$ cat src/rtl/mux_pkg.sv
// mux_pkg
//   Shared definitions for the team's 8:1 byte mux and its 1:8 demux
//   counterpart. Holds channel count, select width, the channel index
//   type, the default lane data width and a one-hot decode helper.
//   No ports (package).
package mux_pkg;

  localparam int NUM_CH    = 8;
  localparam int SEL_W     = 3;
  localparam int DEF_WIDTH = 8;

  typedef logic [SEL_W-1:0] ch_idx_t;

  // One-hot lane mask for a channel index.
  function automatic logic [NUM_CH-1:0] ch_onehot(input ch_idx_t ch);
    logic [NUM_CH-1:0] mask;
    mask     = '0;
    mask[ch] = 1'b1;
    return mask;
  endfunction

endpackage

$ cat src/rtl/demux_slot.sv
// demux_slot
//   One-entry holding register for a single demux output lane, with a
//   valid/ready handshake towards the lane consumer.
//   Ports:
//     clk    rising-edge clock
//     rst_n  synchronous active-low reset; clears data and full flag
//     load   write din into the register this cycle (takes priority
//            over a simultaneous drain, so drain+load leaves no bubble)
//     din    data to load
//     dout   registered lane data
//     valid  register holds an unconsumed byte
//     ready  consumer accepts dout this cycle
module demux_slot
  import mux_pkg::*;
#(
  parameter int WIDTH = DEF_WIDTH
) (
  input  logic             clk,
  input  logic             rst_n,
  input  logic             load,
  input  logic [WIDTH-1:0] din,
  output logic [WIDTH-1:0] dout,
  output logic             valid,
  input  logic             ready
);

  logic [WIDTH-1:0] hold;
  logic             full;

  always_ff @(posedge clk) begin
    if (!rst_n) begin
      hold <= '0;
      full <= 1'b0;
    end else if (load) begin
      hold <= din;
      full <= 1'b1;
    end else if (full && ready) begin
      // drain only clears the flag; the data stays visible but invalid
      full <= 1'b0;
    end
  end

  assign dout  = hold;
  assign valid = full;

endmodule

$ cat src/rtl/demux8_buf.sv
// demux8_buf
//   Buffered 1-to-8 byte demultiplexer. A single valid/ready input stream
//   is steered into one of eight lanes, each with its own one-entry
//   holding register, so a stalled lane only blocks bytes addressed to it.
//   Optional feature macro: DEMUX_AUTOSEQ_EN
//     defined   - destination comes from an internal round-robin pointer
//                 (ch_ptr) that advances on every accepted byte; s ignored
//     undefined - destination is s; ch_ptr is tied to zero
//   Ports:
//     clk       rising-edge clock
//     rst_n     synchronous active-low reset
//     d         input data
//     s         destination channel for d
//     d_valid   input valid
//     d_ready   input ready (combinational from select and y_ready only)
//     y0..y7    lane data
//     y_valid   per-lane valid
//     y_ready   per-lane ready
//     ch_ptr    next destination channel in auto-sequence mode
//     xfer_cnt  accepted-transfer count, wraps
module demux8_buf
  import mux_pkg::*;
#(
  parameter int WIDTH = DEF_WIDTH,
  parameter int CNT_W = 16
) (
  input  logic              clk,
  input  logic              rst_n,
  input  logic [WIDTH-1:0]  d,
  input  logic [SEL_W-1:0]  s,
  input  logic              d_valid,
  output logic              d_ready,
  output logic [WIDTH-1:0]  y0,
  output logic [WIDTH-1:0]  y1,
  output logic [WIDTH-1:0]  y2,
  output logic [WIDTH-1:0]  y3,
  output logic [WIDTH-1:0]  y4,
  output logic [WIDTH-1:0]  y5,
  output logic [WIDTH-1:0]  y6,
  output logic [WIDTH-1:0]  y7,
  output logic [NUM_CH-1:0] y_valid,
  input  logic [NUM_CH-1:0] y_ready,
  output logic [SEL_W-1:0]  ch_ptr,
  output logic [CNT_W-1:0]  xfer_cnt
);

  ch_idx_t           sel;
  logic              accept;
  logic [NUM_CH-1:0] load;
  logic [WIDTH-1:0]  lane_data [NUM_CH];

`ifdef DEMUX_AUTOSEQ_EN
  ch_idx_t ptr_q;

  always_ff @(posedge clk) begin
    if (!rst_n) begin
      ptr_q <= '0;
    end else if (accept) begin
      ptr_q <= ptr_q + ch_idx_t'(1);
    end
  end

  assign sel    = ptr_q;
  assign ch_ptr = ptr_q;
`else
  assign sel    = s;
  assign ch_ptr = '0;
`endif

  // A full lane can still take a byte when it is being drained this cycle.
  assign d_ready = !y_valid[sel] || y_ready[sel];
  assign accept  = d_valid && d_ready;

  always_comb begin
    load = '0;
    if (accept) begin
      load = ch_onehot(sel);
    end
  end

  for (genvar k = 0; k < NUM_CH; k++) begin : g_slot
    demux_slot #(
      .WIDTH (WIDTH)
    ) u_slot (
      .clk   (clk),
      .rst_n (rst_n),
      .load  (load[k]),
      .din   (d),
      .dout  (lane_data[k]),
      .valid (y_valid[k]),
      .ready (y_ready[k])
    );
  end

  assign y0 = lane_data[0];
  assign y1 = lane_data[1];
  assign y2 = lane_data[2];
  assign y3 = lane_data[3];
  assign y4 = lane_data[4];
  assign y5 = lane_data[5];
  assign y6 = lane_data[6];
  assign y7 = lane_data[7];

  always_ff @(posedge clk) begin
    if (!rst_n) begin
      xfer_cnt <= '0;
    end else if (accept) begin
      xfer_cnt <= xfer_cnt + CNT_W'(1);
    end
  end

endmodule

$ cat config.mk
export PLATFORM = ihp-sg13g2
export DESIGN_NAME = demux8_buf
export DESIGN_NICKNAME = d
export VERILOG_FILES = /design/src/rtl/mux_pkg.sv /design/src/rtl/demux_slot.sv /design/src/rtl/demux8_buf.sv
export SDC_FILE = /design/constraint.sdc
export NUM_CORES = 1
export LEC_CHECK = 0
export BUFFER_PORTS_ARGS = -buffer_cell sg13g2_buf_2
export CAP_MARGIN = 20
export CORE_MARGIN = 22
export CORE_UTILIZATION = 50
export DETAILED_ROUTE_END_ITERATION = 8
export GPL_ROUTABILITY_DRIVEN = 0
export PLACE_DENSITY = 0.76
export SKIP_CTS_REPAIR_TIMING = 1
export SYNTH_ARGS = -nofsm -noshare
export SYNTH_HDL_FRONTEND = slang
export SYNTH_SLANG_ARGS = --single-unit
export TNS_END_PERCENT = 30
$ cat constraint.sdc
create_clock -name clk -period 1.4 [get_ports clk]
set_input_delay 0.14 -clock clk [delete_from_list [all_inputs] [get_ports clk]]
set_output_delay 0.14 -clock clk [all_outputs]
set_load 0.03 [all_outputs]
# [Word level (Yosys, flattened, before mapping)]
# Index checks and enable logic that the tools add are counted.
[word_totals] output_inout_bits=92 reg_bits=88
[classes] order_cmp=2 addsub=1 mux=23 reduce_logical=20
[op_table] op="$mux 1" count=19
[op_table] op="$add 16x1->16 const B" count=1
[op_table] op="$reduce_bool 2->1" count=8
[op_table] op="$logic_and 1x1->1" count=10
[op_table] op="$mux 8" count=1
[op_table] op="$bmux 1 s3" count=2
[op_table] op="$lt 3x4->1 const B" count=1
[op_table] op="$demux 1 s3" count=1
[op_table] op="$ge 3x1->1 const B" count=1
[op_table] op="$logic_not 1->1" count=1
[op_table] op="$logic_or 1x1->1" count=1

# [Longest topological paths before layout]
# Gate-level depths: netlist (run 1).
[logic_depth] word_depth=7 ltp_mapped=9 mapped_depth_nobuf=5

# [Hierarchy]
# A second synthesis (run 1) with hierarchy kept.
[unflattened] hier_cells=456 hier_area_um2=7778.3
[by_module_without_submodules] module="demux_slot" area_per_inst_um2=709.4 instances=8 cells_each=39
[by_module_without_submodules] module="demux8_buf" area_per_inst_um2=2102.9 instances=1 cells_each=144

# [Worst setup path after synthesis (run 1)]
# OpenSTA, ideal clock, no wires.
[synth_path] path_kind="input -> register" startpoint="input port s[1]" endpoint="register g_slot[7].u_slot.hold[0]" cell_stages=9 slack_ps=142 n_path_buf=4 arrival_ps=1136 path_cell_list="buf_2 -> mux2_1 -> a22oi_1 -> nand4_1 -> buf_8 -> buf_8 -> nand2b_1 -> buf_4 -> mux2_1"
[synth_between] elab_chain_len=6 word_cells_on_any_way=13 classes_between="order compare: 2; mux: 7; reduce/logical: 4"
[synth_rtl] item="from (decl)" line="demux8_buf.sv:30" text="input logic [SEL_W-1:0] s,"
[synth_rtl] item="parallel branches: the longest is 5 deep, another holds $lt 3x4->1"
[synth_rtl] item="$mux 8 *" line="demux8_buf.sv:76" text="if (accept) begin"
[synth_rtl] item="to (signal assigned)" line="demux_slot.sv:35" text="hold <= din;"
[synth_rtl] item="to (decl)" line="demux_slot.sv:27" text="logic [WIDTH-1:0] hold;"
# Mark *: on every way between the ends. The select of a mux whose other input is x is not followed.
# A chain may end at the register's enable or synchronous reset.

# [Worst setup path after layout (run 1)]
[layout_path] startpoint="register g_slot[6].u_slot.full" endpoint="output port d_ready"
[layout_between] elab_chain_len=4
[layout_rtl] item="from (decl)" line="demux_slot.sv:28" text="logic full;"
[layout_rtl] item="from (signal assigned)" line="demux_slot.sv:33" text="full <= 1'b0;"
[layout_rtl] item="from (signal assigned)" line="demux_slot.sv:36" text="full <= 1'b1;"
[layout_rtl] item="from (signal assigned)" line="demux_slot.sv:39" text="full <= 1'b0;"
[layout_rtl] item="$bmux 1 s3" line="demux8_buf.sv:71" text="assign d_ready = !y_valid[sel] || y_ready[sel];"
[layout_rtl] item="$mux 1 (implied by the code)" line="demux8_buf.sv:71"
[layout_rtl] item="$logic_not 1->1" line="demux8_buf.sv:71"
[layout_rtl] item="$logic_or 1x1->1" line="demux8_buf.sv:71"
[layout_rtl] item="to (decl)" line="demux8_buf.sv:32" text="output logic d_ready,"
# No other way between the ends. The select of a mux whose other input is x is not followed.

==> flow_summary.yaml, run 1 <==
critical_path:
  worstSetupStartpointType: "register"
  crit_path_cell_trace: "mux4_1 -> mux2_1 -> nand4_1 -> buf_8 -> buf_16 -> buf_16"
  worst_path_most_repeated_cell: "buf_16"
  reg2reg_depth: 9
  worst-endpoint-required_ns: 1.26
  timing.critical_path.slowest_cell_delay_ns: 0.20
  cp.buffers_inverters: 3
  crit_family: "buffers and inverters"
  crit_fanout: 5
  worstReg2RegStart: "g_slot[6].u_slot.valid$_SDFFE_PN0P_"
  capture_instance_of_the_worst_register_to_register_path: "xfer_cnt[14]$_SDFFE_PN0P_"
  crit_path_end_kind: "primary output"
  start_to_end_type_of_the_worst_setup_path: "reg2out"
  critical_path_arrival_ns: 1.23
  ff2ff_setup_slack_ns: 0.05
  critical_path.slowest_cell: "dfrbpq_1"
layout:
  final_layout_size_suffix_gt1_share_pct: 24.4
  multi_input_area_um2: 3170
  utilization_pct: 64.9
  stdcell_count: 623
  layout_overhead_on_the_synthesized_area_pct: 27.6
  antenna_cells_inserted: 0
  regArea_um2: 4320
  nFillCells: 761
  num-nets-final: 639
  layout.cells.most_common_list: "113 x buf_2, 94 x and2_1, 88 x tiehi"
  mostFrequentLayoutCell: "buf_2"
global_routing:
  groute.usage.overall_pct: 7.55
  gr-usage-metal2_pct: 19.3
  grt_pass1_wl_mm: 24.1
  grt_overflow_total: 0
  most_used_layer_global_route: "Metal2"
  antenna_violations_before_repair: 0
  maximum_number_of_pins_on_one_net_before_global_route_repair: 17
  grt_util_metal3_pct: 11.8
  first_global_vias: 3425
  use_metal4_pct: 0
cts:
  ctsHtreeMaxLevel: 4
  root_buffer: "buf_4"
  cts_max_path_buffers: 2
  clk_pin_slew_worst_paths_ns: 0.04
  tritoncts: "done"
  clock_sink_count: 88
  clk-insertion-delay-late_ns: 0.33
  cts-buffers-inserted: 17
detailed_routing:
  drc: 0
  finalWirelength_mm: 16.1
  drtIter0Drc: 117
  drt_pre_antenna_iters: 4
  num_vias: 3128
  antenna_violating_nets_post_route: 0
  via_per_inst: 5.02
  routedWlPerCell_um: 25.9
status:
  violations: "fanout limit"
  run_status: "finished, violations left"
floorplan:
  die_h_um: 170
  die_area_um2: 29000
  core_area_um2: 15700
  top_level_ports: 114
  fp-row-count: 33
  taps: 0
  initial_core_util_pct: 50.8
  fp.dieW_um: 170
synth:
  ys_seq_area_share_pct: 54.0
  synth_cell_type_count: 25
  synthesis.area_per_instance_um2: 20.2
  syn-instance-count: 395
  synth_warnings: 1
  netlist_area_um2: 7980
  ys_ff_latch: 88
placement:
  dpl.hpwl_mm: 12.8
  dpl.cell_count: 594
  pre_cts_slack_ns: -0.0136
  place.port_buffers: 110
run:
  cap_viol_max_count: 0
worst_hold_path:
  min_from: "y_ready[0]"
  hp-class: "in2reg"
  terminating_pin_of_the_worst_hold_path: "g_slot[0].u_slot.valid$_SDFFE_PN0P_"
  worst_hold_path_stage_count: 3
timing:
  final.setup_skew_ns: 0.00426
  tightest_slew_ns: 0.269
  post-route-min-period_ns: 1.37
  fanout_violations: 1
  grt_setup_unrepaired: "true"
  setup_violations: 0
  worst_hold_slack_ns: 0.0186
  report.final.hold_viol_count: 0
  maxSlewHeadroom_pct: 89.3
  clock.fmax_ghz: 0.730
  fin_ws_ns: 0.0304
  slew_viol_final: 0
  post-route-period-util_pct: 97.8
power:
  power_density_nw_per_um2: 525
  power.ir.vdd_worst_uv: 8640
  power.leakage_nw: 414
  report.power.total_mw: 5.35
-- where the power goes --
group          switching [mW]  internal, mW
clock                   0.630         0.878
combinational           0.208         0.148
sequential             0.0191          3.46
total                   0.858          4.49
-- worst max path at each step --
| stage | from | cells after the start | end |
|---|---|---|---|
| final | g_slot[6].u_slot.valid$_SDFFE_PN0P_ | 6 | d_ready |
| after CTS | g_slot[1].u_slot.valid$_SDFFE_PN0P_ | 6 | d_ready |
| after detailed placement | s[2] | 8 | g_slot[1].u_slot.dout[1]$_SDFFE_PN0P_ |
| after global placement | s[2] | 7 | g_slot[1].u_slot.dout[2]$_SDFFE_PN0P_ |
| after global routing | g_slot[1].u_slot.valid$_SDFFE_PN0P_ | 6 | d_ready |
| after floorplan | s[1] | 9 | g_slot[7].u_slot.dout[0]$_SDFFE_PN0P_ |
-- worst reg2reg max path: cells and delay by family, from the launching register on --
family                 cells  stage delay (ns)
buffers and inverters      4             0.39
AND/OR/NAND/NOR            2             0.21
multiplexers               3             0.43
flip-flops                 1             0.20
-- sequential cells by signal, indices dropped and copies added (netlist names) --
name                 count
g_slot.u_slot.valid      8
xfer_cnt                16
g_slot.u_slot.dout      64
-- per-stage QoR --
stage / setup TNS, ns / instance area, µm²
floorplan: 0 / 8620
global placement: 0 / 9640
detailed placement: -0.0576 / 9640
CTS: -0.117 / 10100
global route: -0.536 / 10200
finish: 0 / 10200
-- layer usage --
| metal | routed length, µm | up-vias |
|---|---|---|
| Metal1 | - | 1755 |
| Metal2 | 8970 | 1361 |
| Metal3 | 7110 | 12 |
| Metal4 | 47 | 0 |
| Metal5 | 0 | - |
-- layout make-up --
type	instances	share of cell area, %
clock buffer	17	3.85
clock inverter	8	0.428
inverter	1	0.0535
multi-input combinational	257	31.2
sequential	88	42.5
tie	91	6.49
timing repair buffer	161	15.6
-- cell usage after synthesis (all sizes together) --
master / number / area share (%)
dlygate4sd2: 2 / 0.36
nor2: 18 / 1.6
tielo: 1 / 0.091
nand3: 9 / 1.0
mux2: 83 / 19
nand2: 1 / 0.091
and2: 94 / 11
dfrbpq: 88 / 54
nand2b: 9 / 1.0
tiehi: 1 / 0.091
nor3: 1 / 0.11
inv: 1 / 0.068
buf: 45 / 5.6
nand4: 18 / 2.5
and4: 3 / 0.57
a21oi: 9 / 1.0
and3: 1 / 0.16
mux4: 2 / 0.96
a22oi: 2 / 0.27
nor2b: 7 / 0.80
-- cell families after synthesis --
| kind of cell | count (synthesis) | share of synthesized area [%] |
|---|---|---|
| buf+inv | 48 | 6.03 |
| mux | 85 | 19.9 |
| simple gates | 161 | 18.6 |
| other cells | 2 | 0.182 |
| compound gates | 11 | 1.30 |
| flops | 88 | 54.0 |
No activity file was read; power rests on OpenSTA's default activity.
==> run 2, diff against run 1 <==
clock period = 1.3 ns   (was 1.4 ns; I/O delays follow)
==> run 2 against run 1 <==
The run ends with fanout limit, setup timing unresolved. Cell count increased by 3.0%. Die area stayed put. Sequential share of layout area is 0.94 points lower. Critical path depth up 1. First-iteration DRC count increased by 28%. Power increased by 8.3%. Clock power is 9% higher. Clock-buffer cell count unchanged. Global-route usage is 0.31 points higher. Critical path type unchanged. Critical endpoint unchanged. Largest power group unchanged. Highest routed layer is now Metal5.
==> flow_summary.yaml, run 2 (synthesized netlist as in run 1, its figures left out) <==
cts:
  ctsHtreeMaxLevel: 4
  cts-buffers-inserted: 17
  clk-insertion-delay-late_ns: 0.33
  root_buffer: "buf_4"
  clk_pin_slew_worst_paths_ns: 0.04
  clock_sink_count: 88
  tritoncts: "done"
  cts_max_path_buffers: 2
detailed_routing:
  highest_layer: "Metal5"
  routedWlPerCell_um: 25.9
  dr_wl_metal4_um: 184
  num_vias: 3313
  antenna_violating_nets_post_route: 0
  drt_pre_antenna_iters: 4
  drtIter0Drc: 150
  via_per_inst: 5.16
  finalWirelength_mm: 16.6
  drc: 0
  routed-wl-metal3_mm: 7.27
  routedLengthmetal2_mm: 9.15
timing:
  timing.setup.tns_ns: -2.50
  tightest_slew_ns: 0.246
  slew_viol_final: 0
  post-route-min-period_ns: 1.43
  worst_hold_slack_ns: 0.00712
  post-route-period-util_pct: 110
  setup_violations: 62
  fin_ws_ns: -0.131
  fanout_violations: 1
  grt_setup_unrepaired: "true"
  report.final.hold_viol_count: 0
  clock.fmax_ghz: 0.699
  final.setup_skew_ns: 0.00452
  maxSlewHeadroom_pct: 90.2
global_routing:
  first_global_vias: 3611
  antenna_violations_before_repair: 0
  grt_pass1_wl_mm: 25.3
  grt_overflow_total: 0
  maximum_number_of_pins_on_one_net_before_global_route_repair: 17
  groute.usage.overall_pct: 7.86
worst_hold_path:
  worst_hold_path_stage_count: 3
  hp-class: "in2reg"
run:
  cap_viol_max_count: 0
power:
  report.power.total_mw: 5.79
  power_density_nw_per_um2: 557
  power.ir.vdd_worst_uv: 7680
  power.leakage_nw: 395
critical_path:
  start_to_end_type_of_the_worst_setup_path: "reg2out"
  crit_fanout: 6
  crit_path_end_kind: "primary output"
  reg2reg_depth: 8
  critical_path_arrival_ns: 1.30
  worstSetupStartpointType: "register"
  worst-endpoint-required_ns: 1.17
floorplan:
  die_area_um2: 29000
  taps: 0
  die_h_um: 170
  initial_core_util_pct: 50.8
  fp-row-count: 33
  fp.dieW_um: 170
  top_level_ports: 114
  core_area_um2: 15700
placement:
  place.port_buffers: 110
  dpl.cell_count: 611
  placement.cell_area_um2: 9800
  dpl.hpwl_mm: 13.0
  pre_cts_slack_ns: -0.0826
layout:
  mostFrequentLayoutCell: "buf_2"
  stdcell_count: 642
  multi_input_area_um2: 3180
  regArea_um2: 4320
  layout.cells.most_common_list: "113 x buf_2, 94 x and2_1, 88 x tiehi"
  layout_overhead_on_the_synthesized_area_pct: 30.5
  utilization_pct: 66.3
  num-nets-final: 658
  antenna_cells_inserted: 0
  design_area_um2: 10400
  final_layout_size_suffix_gt1_share_pct: 24.1
  largest_reg_flops: 64
  nFillCells: 774
status:
  violations: "fanout limit, setup timing"
  run_status: "finished, violations left"
## run 2: cell count changes in the layout (fill, tap and decap cells not counted), sizes merged
cell,previous run,this run
buf,178,197
## run 2: worst max-delay path: stages, from the launching register on
cell,delay (ns)
dfrbpq_2,0.19
mux4_1,0.16
mux2_1,0.10
nand4_1,0.16
buf_8,0.14
buf_16,0.08
buf_16,0.07
buf_16,0.07
## run 2: path summary, 6_finish.rpt
path / startpoint / to / slack [ns]
worst min-delay path: y_ready[6] / g_slot[6].u_slot.valid$_SDFFE_PN0P_ / 0.007
worst min register to register: g_slot[6].u_slot.valid$_SDFFE_PN0P_ / g_slot[6].u_slot.valid$_SDFFE_PN0P_ / 0.38
worst max-delay path: g_slot[0].u_slot.valid$_SDFFE_PN0P_ / d_ready / -0.13
worst max register to register: g_slot[7].u_slot.valid$_SDFFE_PN0P_ / g_slot[3].u_slot.dout[2]$_SDFFE_PN0P_ / -0.08
## run 2: where the power goes
| group | switching [mW] | internal (mW) | total [mW] |
|---|---|---|---|
| registers | 0.0179 | 3.73 | 3.75 |
| logic | 0.231 | 0.170 | 0.402 |
| clock network | 0.697 | 0.946 | 1.64 |
## run 2: area by class of cell
type / instances / share of cell area (%)
multi-input cells: 257 / 30.5
repair buffers: 180 / 17.4
clock inverters: 8 / 0.418
flip-flops and latches: 88 / 41.5
clock buffers: 17 / 3.77
inverters: 1 / 0.0523
tie cells: 91 / 6.35
## run 2: metal layers
metal   global-route usage [%]  vias to the layer above
Metal3                    12.3                       44
Metal5                       0                        -
Metal2                    20.0                     1476
Metal4                  0.0315                        2
Metal1                       -                     1791
